### src/rtl/lfsr_burst_ctrl_pkg.sv
`default_nettype none
// ============================================================================
//  Module   : lfsr_burst_ctrl_pkg
//  Brief    : Shared constants and state encodings for the LFSR burst sequencer.
//  Revision : 1.0
// ============================================================================
package lfsr_burst_ctrl_pkg;

    localparam int c_LFSR_W   = 17;
    // Recurrence a[n+17] = a[n] ^ a[n+3] (x^17 + x^3 + 1, maximal length)
    localparam int c_LFSR_TAP = 3;

    localparam logic [1:0] c_ST_IDLE   = 2'd0;
    localparam logic [1:0] c_ST_STREAM = 2'd1;
    localparam logic [1:0] c_ST_GAP    = 2'd2;
    localparam logic [1:0] c_ST_DONE   = 2'd3;

endpackage
`default_nettype wire

### src/rtl/lfsr_burst_ctrl_lfsr17_shift.sv
`default_nettype none
// ============================================================================
//  Module   : lfsr17_shift
//  Brief    : 17-bit Fibonacci LFSR emitting DATA_BITS sequence bits per shift.
//  Revision : 1.0
// ============================================================================
module lfsr17_shift
    import lfsr_burst_ctrl_pkg::*;
#(
    parameter int                  DATA_BITS = 32,
    parameter logic [c_LFSR_W-1:0] SEED      = 17'h15555
) (
    input  logic                 clk,
    input  logic                 rst,
    input  logic                 i_init,
    input  logic [c_LFSR_W-1:0]  i_seed,
    input  logic                 i_shift,
    output logic [DATA_BITS-1:0] o_data
);

    logic [c_LFSR_W-1:0]           r_state;
    logic [DATA_BITS+c_LFSR_W-1:0] w_ext;

    // Bit 0 of the window is the oldest sequence bit; the top 17 bits are the
    // register contents after DATA_BITS single-bit steps.
    function automatic logic [DATA_BITS+c_LFSR_W-1:0] f_expand(input logic [c_LFSR_W-1:0] s);
        logic [DATA_BITS+c_LFSR_W-1:0] e;
        e = '0;
        e[c_LFSR_W-1:0] = s;
        for (int i = c_LFSR_W; i < DATA_BITS + c_LFSR_W; i++) begin
            e[i] = e[i-c_LFSR_W] ^ e[i-c_LFSR_W+c_LFSR_TAP];
        end
        return e;
    endfunction

    assign w_ext  = f_expand(r_state);
    assign o_data = w_ext[DATA_BITS-1:0];

    always_ff @(posedge clk) begin
        if (rst) begin
            r_state <= SEED;
        end else if (i_init) begin
            r_state <= i_seed;
        end else if (i_shift) begin
            r_state <= w_ext[DATA_BITS+c_LFSR_W-1:DATA_BITS];
        end
    end

endmodule
`default_nettype wire

### src/rtl/lfsr_burst_ctrl.sv
`default_nettype none
// ============================================================================
//  Module   : lfsr_burst_ctrl
//  Brief    : Command-driven burst sequencer streaming LFSR words with TLAST.
//  Revision : 1.0
// ============================================================================
module lfsr_burst_ctrl
    import lfsr_burst_ctrl_pkg::*;
#(
    parameter int                  DataBits  = 32,
    parameter int                  LenBits   = 16,
    parameter int                  GapCycles = 0,
    parameter logic [c_LFSR_W-1:0] LfsrSeed  = 17'h15555
) (
    input  logic                clk,
    input  logic                rst_n,
    input  logic                cmd_valid,
    output logic                cmd_ready,
    input  logic [c_LFSR_W-1:0] cmd_seed,
    input  logic [LenBits-1:0]  cmd_len,
    input  logic                abort,
    output logic                out_valid,
    input  logic                out_ready,
    output logic [DataBits-1:0] out_data,
    output logic                out_last,
    output logic                busy,
    output logic                done,
    output logic                done_abort,
    output logic [LenBits-1:0]  word_count
);

    localparam int                 c_GAP_W    = (GapCycles > 1) ? $clog2(GapCycles) : 1;
    localparam logic [c_GAP_W-1:0] c_GAP_LOAD = c_GAP_W'((GapCycles > 0) ? GapCycles - 1 : 0);
    localparam logic [LenBits-1:0] c_ONE      = LenBits'(1);

    logic [1:0]         r_state;
    logic [LenBits-1:0] r_remaining;
    logic [LenBits-1:0] r_word_count;
    logic [c_GAP_W-1:0] r_gap_cnt;
    logic               r_abort_pend;
    logic               r_done_abort;

    logic w_init;
    logic w_hs;
    logic w_last;

    assign w_init = (r_state == c_ST_IDLE) && cmd_valid;
    assign w_hs   = (r_state == c_ST_STREAM) && out_ready;
    assign w_last = (r_remaining == c_ONE);

    assign cmd_ready  = (r_state == c_ST_IDLE);
    assign busy       = (r_state != c_ST_IDLE);
    assign out_valid  = (r_state == c_ST_STREAM);
    assign out_last   = out_valid && w_last;
    assign done       = (r_state == c_ST_DONE);
    assign done_abort = r_done_abort;
    assign word_count = r_word_count;

    lfsr17_shift #(
        .DATA_BITS (DataBits),
        .SEED      (LfsrSeed)
    ) u_lfsr (
        .clk     (clk),
        .rst     (1'b0),
        .i_init  (w_init),
        .i_seed  (cmd_seed),
        .i_shift (w_hs),
        .o_data  (out_data)
    );

    always_ff @(posedge clk or negedge rst_n) begin
        if (!rst_n) begin
            r_state      <= c_ST_IDLE;
            r_remaining  <= '0;
            r_word_count <= '0;
            r_gap_cnt    <= '0;
            r_abort_pend <= 1'b0;
            r_done_abort <= 1'b0;
        end else begin
            r_done_abort <= 1'b0;
            case (r_state)
                c_ST_IDLE: begin
                    if (cmd_valid) begin
                        r_remaining  <= cmd_len;
                        r_word_count <= '0;
                        r_abort_pend <= 1'b0;
                        r_state      <= (cmd_len == '0) ? c_ST_DONE : c_ST_STREAM;
                    end
                end
                c_ST_STREAM: begin
                    if (out_ready) begin
                        r_remaining  <= r_remaining - c_ONE;
                        r_word_count <= r_word_count + c_ONE;
                        // Completing the final word wins over any abort request.
                        if (w_last) begin
                            r_state <= c_ST_DONE;
                        end else if (r_abort_pend || abort) begin
                            r_state      <= c_ST_DONE;
                            r_done_abort <= 1'b1;
                        end else if (GapCycles > 0) begin
                            r_state   <= c_ST_GAP;
                            r_gap_cnt <= c_GAP_LOAD;
                        end
                    end else if (abort) begin
                        r_abort_pend <= 1'b1;
                    end
                end
                c_ST_GAP: begin
                    if (abort) begin
                        r_state      <= c_ST_DONE;
                        r_done_abort <= 1'b1;
                    end else if (r_gap_cnt == '0) begin
                        r_state <= c_ST_STREAM;
                    end else begin
                        r_gap_cnt <= r_gap_cnt - 1'b1;
                    end
                end
                c_ST_DONE: begin
                    r_abort_pend <= 1'b0;
                    r_state      <= c_ST_IDLE;
                end
                default: begin
                    r_state <= c_ST_IDLE;
                end
            endcase
        end
    end

endmodule
`default_nettype wire
### config.mk
export PLATFORM = asap7
export DESIGN_NAME = lfsr_burst_ctrl
export DESIGN_NICKNAME = d
export VERILOG_FILES = /design/src/rtl/lfsr_burst_ctrl_pkg.sv /design/src/rtl/lfsr_burst_ctrl_lfsr17_shift.sv /design/src/rtl/lfsr_burst_ctrl.sv
export SDC_FILE = /design/constraint.sdc
export NUM_CORES = 1
export LEC_CHECK = 0
export ABC_AREA = 1
export ABC_CLOCK_PERIOD_IN_PS = 220
export BUFFER_PORTS_ARGS = -buffer_cell BUFx2_ASAP7_75t_R
export CAP_MARGIN = 20
export CORE_ASPECT_RATIO = 1.4
export CORE_MARGIN = 3
export CORE_UTILIZATION = 45
export CORNER = BC
export DETAILED_ROUTE_END_ITERATION = 12
export PLACE_DENSITY = 0.76
export SLEW_MARGIN = 20
export SYNTH_ARGS = -nofsm -noshare
export SYNTH_HDL_FRONTEND = slang
export SYNTH_SLANG_ARGS = --single-unit
### constraint.sdc
# times in ps, capacitances in fF
create_clock -name clk -period 220 [get_ports clk]
set_input_delay 11 -clock clk [delete_from_list [all_inputs] [get_ports clk]]
set_output_delay 11 -clock clk [all_outputs]
set_load 2 [all_outputs]
### asap7_excerpts/config.mk
# From asap7/config.mk (excerpt)
# The design's config.mk overrides what is set with ?=.
export DONT_USE_CELLS          = *x1p*_ASAP7* *xp*_ASAP7*
export DONT_USE_CELLS          += SDF* ICG*
export MIN_ROUTING_LAYER       ?= M2
export MIN_CLK_ROUTING_LAYER   ?= M4
export MAX_ROUTING_LAYER       ?= M7
### asap7_excerpts/tech.lef
# From asap7/lef/asap7_tech_1x_201209.lef (excerpt)
LAYER M1
  TYPE ROUTING ;
  DIRECTION VERTICAL ;
  PITCH 0.036 ;
  WIDTH 0.018 ;
END M1
LAYER M2
  TYPE ROUTING ;
  DIRECTION HORIZONTAL ;
  WIDTH 0.018 ;
  PITCH 0.045 0.036 ;
END M2
LAYER M3
  TYPE ROUTING ;
  DIRECTION VERTICAL ;
  PITCH 0.036 ;
  WIDTH 0.018 ;
END M3
LAYER M4
  TYPE ROUTING ;
  DIRECTION HORIZONTAL ;
  PITCH 0.048 ;
  WIDTH 0.024 ;
END M4
LAYER M5
  TYPE ROUTING ;
  DIRECTION VERTICAL ;
  PITCH 0.048 ;
  WIDTH 0.024 ;
END M5
LAYER M6
  TYPE ROUTING ;
  DIRECTION HORIZONTAL ;
  PITCH 0.064 ;
  WIDTH 0.032 ;
END M6
LAYER M7
  TYPE ROUTING ;
  DIRECTION VERTICAL ;
  PITCH 0.064 ;
  WIDTH 0.032 ;
  TYPE ROUTING ;
  DIRECTION VERTICAL ;
END M7
# From asap7/lef/asap7sc7p5t_28_R_1x_220121a.lef (excerpt)
SITE asap7sc7p5t
  CLASS CORE ;
  SIZE 0.054 BY 0.270 ;
END asap7sc7p5t
### asap7_excerpts/setRC.tcl
# From asap7/setRC.tcl (excerpt)
# Resistance in kohm and capacitance in fF, per um of wire. Final timing uses extracted values instead.
set_layer_rc -layer M2 -resistance 4.62311E-02 -capacitance 1.84542E-01
set_layer_rc -layer M3 -resistance 3.63251E-02 -capacitance 1.53955E-01
set_layer_rc -layer M4 -resistance 2.03083E-02 -capacitance 1.89434E-01
set_layer_rc -layer M5 -resistance 1.93005E-02 -capacitance 1.71593E-01
set_layer_rc -layer M6 -resistance 1.18619E-02 -capacitance 1.76146E-01
set_layer_rc -layer M7 -resistance 1.25311E-02 -capacitance 1.47030E-01
set_wire_rc -signal -resistance 3.23151E-02 -capacitance 1.73323E-01
set_wire_rc -clock -resistance 5.13971E-02 -capacitance 1.44549E-01
### asap7_excerpts/cells.lib
/* Excerpt of the cell library that the flow read, with its values unchanged. Cells: for some kinds
   of gate, the type with the most total area after synthesis. It also covers part of the worst
   setup path after layout. Delay tables are given for some arcs of that path. Further tables are
   examples, with their first few index points only. All files have the units and conditions of the
   first. Everything else is left out. */
/* asap7/lib/NLDM/asap7sc7p5t_AO_RVT_FF_nldm_211120.lib.gz */
library (asap7sc7p5t_AO_RVT_FF_nldm_211120) {
  delay_model : table_lookup;
  capacitive_load_unit (1,ff);
  leakage_power_unit : "1pW";
  time_unit : "1ps";
  voltage_unit : "1V";
  nom_temperature : 0;
  nom_voltage : 0.77;
  operating_conditions (PVT_0P77V_0C) {
    process : 1;
    temperature : 0;
    voltage : 0.77;
  }
  cell (AO21x1_ASAP7_75t_R) {
    area : 0.08748;
    leakage_power () {
      value : 82.0151;
    }
    pin (Y) {
      direction : output;
      function : "(A1 * A2) + (B)";
      max_capacitance : 46.08;
    }
    pin (A1) {
      direction : input;
      capacitance : 0.620008;
      rise_capacitance : 0.620008;
      fall_capacitance : 0.611597;
    }
    pin (A2) {
      direction : input;
      capacitance : 0.634173;
      rise_capacitance : 0.634173;
      fall_capacitance : 0.634001;
    }
    pin (B) {
      direction : input;
      capacitance : 0.634463;
      rise_capacitance : 0.626818;
      fall_capacitance : 0.634463;
    }
  }
}
/* asap7/lib/NLDM/asap7sc7p5t_INVBUF_RVT_FF_nldm_220122.lib.gz */
library (asap7sc7p5t_INVBUF_RVT_FF_nldm_211120) {
  lu_table_template (delay_template_7x7_x1) {
    variable_1 : input_net_transition;
    variable_2 : total_output_net_capacitance;
  }
  cell (INVx2_ASAP7_75t_R) {
    area : 0.05832;
    pin (Y) {
      direction : output;
      function : "!A";
      max_capacitance : 92.16;
      timing () {
        related_pin : "A";
        timing_sense : negative_unate;
        timing_type : combinational;
        cell_rise (delay_template_7x7_x1) {
          index_1 ("5, 10, 20, 40, 80, 160, 320");
          index_2 ("1.44, 2.88, 5.76, 11.52, 23.04, 46.08, 92.16");
          values ( \
            "4.89116, 6.83512, 10.7036, 18.2808, 33.4802, 63.7118, 124.294", \
            "6.27745, 8.52927, 12.3304, 19.9639, 35.1223, 65.3697, 125.889", \
            "8.25895, 11.2629, 15.8389, 23.4689, 38.5453, 68.7406, 129.233", \
            "10.978, 14.9511, 21.1601, 30.3434, 45.7047, 75.9444, 136.188", \
            "14.7425, 20.1642, 28.4331, 40.8575, 59.4439, 89.9515, 150.031", \
            "20.3441, 27.3995, 38.5863, 55.3843, 80.322, 117.479, 178.268", \
            "28.7247, 38.2065, 52.6754, 75.2637, 109.333, 159.068, 234.122" \
          );
        }
      }
    }
    pin (A) {
      direction : input;
      capacitance : 1.32045;
      rise_capacitance : 1.31949;
      fall_capacitance : 1.32045;
    }
  }
}
/* asap7/lib/NLDM/asap7sc7p5t_SIMPLE_RVT_FF_nldm_211120.lib.gz */
library (asap7sc7p5t_SIMPLE_RVT_FF_nldm_250407) {
  lu_table_template (delay_template_7x7) {
    variable_1 : input_net_transition;
    variable_2 : total_output_net_capacitance;
  }
  cell (AND2x2_ASAP7_75t_R) {
    area : 0.08748;
    pin (Y) {
      direction : output;
      function : "(A * B)";
      max_capacitance : 92.16;
      timing () {
        related_pin : "A";
        timing_sense : positive_unate;
        timing_type : combinational;
        cell_rise (delay_template_7x7) {
          index_1 ("5, 10, 20, 40, 80, 160, 320");
          index_2 ("1.44, 2.88, 5.76, 11.52, 23.04, 46.08, 92.16");
          values ( \
            "14.6598, 17.17, 21.5001, 29.4075, 44.7369, 75.1888, 135.979", \
            "15.6383, 18.1461, 22.4705, 30.3905, 45.7243, 76.1816, 136.974", \
            "17.3846, 19.9057, 24.2429, 32.1739, 47.51, 77.9639, 138.773", \
            "19.8962, 22.4671, 26.8813, 34.9042, 50.2666, 80.7151, 141.524", \
            "23.2849, 25.939, 30.4172, 38.4643, 53.8928, 84.4278, 145.21", \
            "27.1954, 30.0272, 34.6335, 42.7842, 58.2199, 88.7112, 149.591", \
            "30.6448, 33.8535, 38.8418, 47.1981, 62.8445, 93.355, 154.276" \
          );
        }
      }
    }
    pin (A) {
      direction : input;
      capacitance : 0.565527;
      rise_capacitance : 0.565527;
      fall_capacitance : 0.554236;
    }
    pin (B) {
      direction : input;
      capacitance : 0.577011;
      rise_capacitance : 0.576139;
      fall_capacitance : 0.577011;
    }
  }
  cell (NAND2x1_ASAP7_75t_R) {
    area : 0.08748;
    cell_leakage_power : 73.0228;
    leakage_power () {
      value : 73.0228;
    }
    pin (Y) {
      direction : output;
      function : "(!A) + (!B)";
      max_capacitance : 46.08;
    }
    pin (A) {
      direction : input;
      capacitance : 1.07898;
      rise_capacitance : 1.07898;
      fall_capacitance : 1.04531;
    }
    pin (B) {
      direction : input;
      capacitance : 1.08055;
      rise_capacitance : 1.07894;
      fall_capacitance : 1.08055;
    }
  }
  cell (NOR2x1_ASAP7_75t_R) {
    area : 0.08748;
    cell_leakage_power : 45.8729;
    leakage_power () {
      value : 45.8729;
    }
    pin (Y) {
      direction : output;
      function : "(!A * !B)";
      max_capacitance : 46.08;
    }
    pin (A) {
      direction : input;
      capacitance : 1.08944;
      rise_capacitance : 1.05275;
      fall_capacitance : 1.08944;
    }
    pin (B) {
      direction : input;
      capacitance : 1.10419;
      rise_capacitance : 1.10419;
      fall_capacitance : 1.10223;
    }
  }
  cell (XOR2x2_ASAP7_75t_R) {
    area : 0.16038;
    cell_leakage_power : 157.72;
    leakage_power () {
      value : 157.72;
    }
    pin (Y) {
      direction : output;
      function : "(A * !B) + (!A * B)";
      max_capacitance : 92.16;
    }
    pin (A) {
      direction : input;
      capacitance : 0.995826;
      rise_capacitance : 0.918719;
      fall_capacitance : 0.995826;
    }
    pin (B) {
      direction : input;
      capacitance : 1.08174;
      rise_capacitance : 1.08174;
      fall_capacitance : 1.0752;
    }
  }
}
/* asap7/lib/NLDM/asap7sc7p5t_SEQ_RVT_FF_nldm_220123.lib */
library (asap7sc7p5t_SEQ_RVT_FF_nldm_220123) {
  power_lut_template (passive_power_template_7x1) {
    variable_1 : input_transition_time;
  }
  cell (DFFASRHQNx1_ASAP7_75t_R) {
    area : 0.37908;
    leakage_power () {
      value : 190.671;
    }
    pin (QN) {
      direction : output;
      function : "IQN";
      max_capacitance : 46.08;
    }
    pin (CLK) {
      direction : input;
      capacitance : 0.503152;
      rise_capacitance : 0.503152;
      fall_capacitance : 0.502958;
      internal_power () {
        when : "(!D * !RESETN * !SETN * !QN)";
        rise_power (passive_power_template_7x1) {
          index_1 ("5, 10, 20");
          values ( \
            "0.3345, 0.32966, 0.324972" \
          );
        }
      }
    }
    pin (D) {
      direction : input;
      capacitance : 0.623429;
      rise_capacitance : 0.623429;
      fall_capacitance : 0.620511;
    }
    pin (RESETN) {
      direction : input;
      capacitance : 0.802909;
      rise_capacitance : 0.802909;
      fall_capacitance : 0.800303;
    }
    pin (SETN) {
      direction : input;
      capacitance : 1.16446;
      rise_capacitance : 1.16211;
      fall_capacitance : 1.16446;
    }
    ff (IQN,IQNN) {
      clear : "!SETN";
      clocked_on : "CLK";
      next_state : "!D";
      preset : "!RESETN";
    }
  }
}
# Use of the excerpt's cells after synthesis
# synth_cell_usage
cell_type	count	area_um2
DFFASRHQNx1	36	13.647
AO21x1	52	4.549
XOR2x2	27	4.330
NAND2x1	33	2.887
NOR2x1	33	2.887
AND2x2	22	1.925
INVx2	2	0.117
types not in the excerpt (26)	209	23.051
total	414	53.392

# Slew, load and delay along the final worst setup path
# Loads are pin plus wire capacitance. Wire resistance can move a delay away from a plain table lookup.
# layout_launch
path_kind	register -> output
launch_clock_arrival_ps	44.2
# layout_arcs
cell_type	arc	edges	wire_delay_in_ps	input_slew_ps	fanout	load_fF	arc_delay_ps
DFFASRHQNx1	CLK->QN	rise->fall	0.0	21.9	2	2.18	48.4
INVx2	A->Y	fall->rise	0.1	23.6	5	3.91	13.5
AND2x2	A->Y	rise->rise	0.4	17.7	6	6.34	24.1
BUFx3	A->Y	rise->rise	0.8	24.2	13	15.85	27.2
AND3x1	B->Y	rise->rise	3.7	39.7	1	0.81	22.6
BUFx2	A->Y	rise->rise	0.1	10.1	1	2.37	15.8
# layout_path_end
t_arrival_ps	201.2
required_time_ps	209.0
path_slack_ps	7.8

==> summary.txt <==
Global routing
  • Number of global-route vias before repair: around 4200
  • Remaining global-route overflow: 0
  • GRT Total Usage: under 10%
  • First-pass GRT wire length: between 2 and 2.5 mm
  • Largest net degree at the start of global routing: 29

Job
  • Max cap viols: 0

STA
  • Setup violations, final: 0
  • Worst slew pin tran: slightly below 70 ps
  • Skew final: approximately 2.7 ps
  • TNS Setup: 0 ps
  • Worst Hold Margin: 1.73 ps
  • Final Hold Vio Count: 0
  • Pins Over Slew Limit: 0
  • PnR worst setup slack: 7.81 ps
  • Final worst path period share: between 90% and 100%
  • Max Freq: between 4000 and 5000 MHz
  • RSZ-0062 raised after global routing: no
  • Relative slew slack: between 70% and 80%
  • Post-route minimum period: about 210 ps

Die
  • Die Span Y: roughly 19 um
  • # rows: 46
  • Starting density of the core: between 40% and 50%
  • Placeable Area: about 110 um2
  • Die area: approximately 290 um2
  • I/O Pins: 92
  • Die Width: around 15 um

Synth
  • Netlist cell types: 33
  • Xor-xnor portion of the synthesized cell area: about 11%
  • Simple-gate portion of the synthesized area: roughly 22%
  • Most common cell in the netlist: INVx1
  • Synth warn: 1
  • Cell Area, Synth: 53.4 um2
  • Area contributors post-synth: DFFASRHQNx1 26%, DFFHQNx1 9.3%, AO21x1 8.5%, XOR2x2 8.1%, NAND2x1 5.4%
  • Post-synthesis adder-cell area fraction: 0%
  • Share of the synthesized area in the top cell type: approximately a quarter
  • Seq cells post-synth: 53
  • FFs w/ async S/R, synth: around two thirds
  • Syn_area_per_cell: about 0.13 um2
  • Largest family of logic cells by synthesized area: compound AO/OA/AOI/OAI gates
  • Register area share after synthesis: between 30% and 40%
  • Share of the synthesized area in compound gates (AO/OA/AOI/OAI): around 23%
  • Top cells by count, synth: 60 x INVx1, 52 x AO21x1, 36 x DFFASRHQNx1, 33 x NAND2x1, 33 x NOR2x1
  • Synth Flop Type: DFFASRHQNx1
  • Area leader, netlist: DFFASRHQNx1
  • Cells after synthesis: around 410

Drt
  • First DRT Iteration DRCs: 74
  • DR DRC count: 0
  • WL final: 1.43 mm
  • DRT antenna net count: 0
  • Routed length per instance: about 2.1 um
  • Vias per cell: ~6.4
  • TritonRoute pass-1 iters: 6
  • Via count: 4349

Layout
  • Finished Layout Cells: just under 700
  • Area Overhead vs Synth: 26.9%
  • Post-Route Utilization: around three fifths
  • Layout cell share with drive strength beyond 1: about two fifths
  • Final Instance Area: around 68 um2
  • Fin nets: between 600 and 700
  • # fillers: 593
  • N_diodes: 0

Place
  • Post-DP HPWL: around 1.1 mm
  • DP Worst Slack: 12.3 ps
  • IO buf count: 91
  • Dpl cell area: between 60 and 70 um2
  • Placed Cells: about 620
  • Final Wtd Congestion: around 0.56

Worst setup path
  • Family with the most delay on the worst path: buffers and inverters
  • Critical R2R Capture: r_remaining[11]
  • Critical Path RT: about 210 ps
  • Setup CP Type: register to output pin
  • Worst-path fanout max: 13
  • R2r setup slk: about 9.6 ps
  • Max incr delay on CP: 48 ps
  • R2r worst-path depth: 6
  • Worst Setup Start Kind: register
  • Crit. End Element: output pin
  • Worst Setup EP: out_last
  • Levels on crit path: 5
  • FF-to-FF Start: r_state[0]
  • Critical path, cell by cell: INVx2 > AND2x2 > BUFx3 > AND3x1 > BUFx2
  • CP max-delay cell: DFFASRHQNx1
  • Crit path from: r_state[0]
  • Critical path data arrival time: between 200 and 250 ps
  • Crit path buf inv count: 3

CTS
  • Clock sink total: between 50 and 60
  • Htree depth: 2
  • CTS Root Cell: BUFx4
  • Max clock buf depth: 2
  • Worst-path clk slew: between 20 and 25 ps
  • CTS Buf Count: 5
  • Resize count post-CTS: 0
  • CTS tree: done
  • Worst-skew pair later-pin latency: ~45 ps

Power
  • Leak Pwr: ~36 nW
  • PwrDens: 41100 nW/um2
  • Peak supply drop: 0.0100 V
  • Final Power: approximately 2.8 mW

Min path
  • Type of the worst min-delay path: input port to register

Outcome
  • Outcome: finished clean
[worst min path at each step]
stage | endpoint | startpoint | depth (start not counted) | slack, ps
after floorplan | done_abort | rst_n | 0 | -6
after global placement | u_lfsr.r_state[15] | cmd_seed[15] | 3 | 28
after detailed placement | r_remaining[13] | cmd_len[13] | 3 | 28
after CTS | r_remaining[1] | cmd_len[1] | 4 | 0.4
after global routing | r_remaining[1] | cmd_len[1] | 4 | 1
final | r_remaining[1] | cmd_len[1] | 4 | 2
[per-layer routing]
metal / GRT usage, % / up-vias / wire, um
M1: - / 1668 / -
M2: 9.84 / 2330 / 415
M3: 12.5 / 291 / 720
M4: 4.76 / 60 / 230
M5: 1.96 / 0 / 66
M6: 0 / 0 / 0
M7: 0 / - / 0
[registers in the layout (all words and copies together) (netlist names)]
register,cells
u_lfsr.r_state,17
r_remaining,16
r_abort_pend,1
word_count,16
r_state,2
done_abort,1
[layout make-up]
cell class	count	area [um2]	share of cell area [%]
repair buffers	149	11.1	16.3
well taps	92	2.68	3.96
multi-input cells	280	30.3	44.7
flip-flops and latches	53	18.6	27.5
inverters	63	2.83	4.18
clock buffers	6	0.583	0.861
tie cells	36	1.57	2.32
clock inverters	2	0.146	0.215
[cell families after synthesis]
kind of cell,Yosys count
buffers and inverters,80
DFF,53
AOI/OAI and AO/OA,117
and+or+nand+nor,126
other,1
xor gates and xnor gates,37
[worst reg2reg max path: cells and delay by family (launching register included)]
family	cells	stage delay (ps)
and+or+nand+nor	2	57
buffers and inverters	2	50
DFF	1	48
AOI/OAI and AO/OA	2	53
[placed cells by master, fill, tap and decap left out]
| master | instances |
|---|---|
| AND2x2 | 22 |
| AND3x1 | 12 |
| AND4x1 | 5 |
| AO21x1 | 52 |
| AO221x1 | 3 |
| AO22x1 | 3 |
| AO32x1 | 9 |
| AOI211x1 | 1 |
| AOI21x1 | 12 |
| AOI22x1 | 4 |
| BUFx2 | 141 |
| BUFx3 | 8 |
| BUFx4 | 5 |
| BUFx6f | 1 |
| DFFASRHQNx1 | 36 |
| DFFHQNx1 | 17 |
| INVx1 | 60 |
| INVx2 | 2 |
| INVx3 | 2 |
| INVx4 | 1 |
| NAND2x1 | 33 |
| NAND2x2 | 2 |
| NAND3x1 | 2 |
| NOR2x1 | 33 |
| NOR2x2 | 5 |
| NOR3x1 | 3 |
| OA21x2 | 11 |
| OA22x2 | 1 |
| OAI21x1 | 20 |
| OAI22x1 | 1 |
| OR4x1 | 9 |
| TIEHIx1 | 36 |
| XNOR2x2 | 10 |
| XOR2x2 | 27 |
[what timing repair did]
item	4_1_cts	5_1_grt
setup buffers	2	0
hold endpoints to repair	71	0
endpoints found under the setup margin	1	0
hold buffers	49	0
[power by group]
part           switching [mW]  leakage (nW)  internal, mW
logic                   0.887          29.4         0.969
registers               0.182          6.56         0.559
clock network           0.121         0.522        0.0659
total                    1.19          36.4          1.59
No activity file was read; power rests on OpenSTA's default activity.
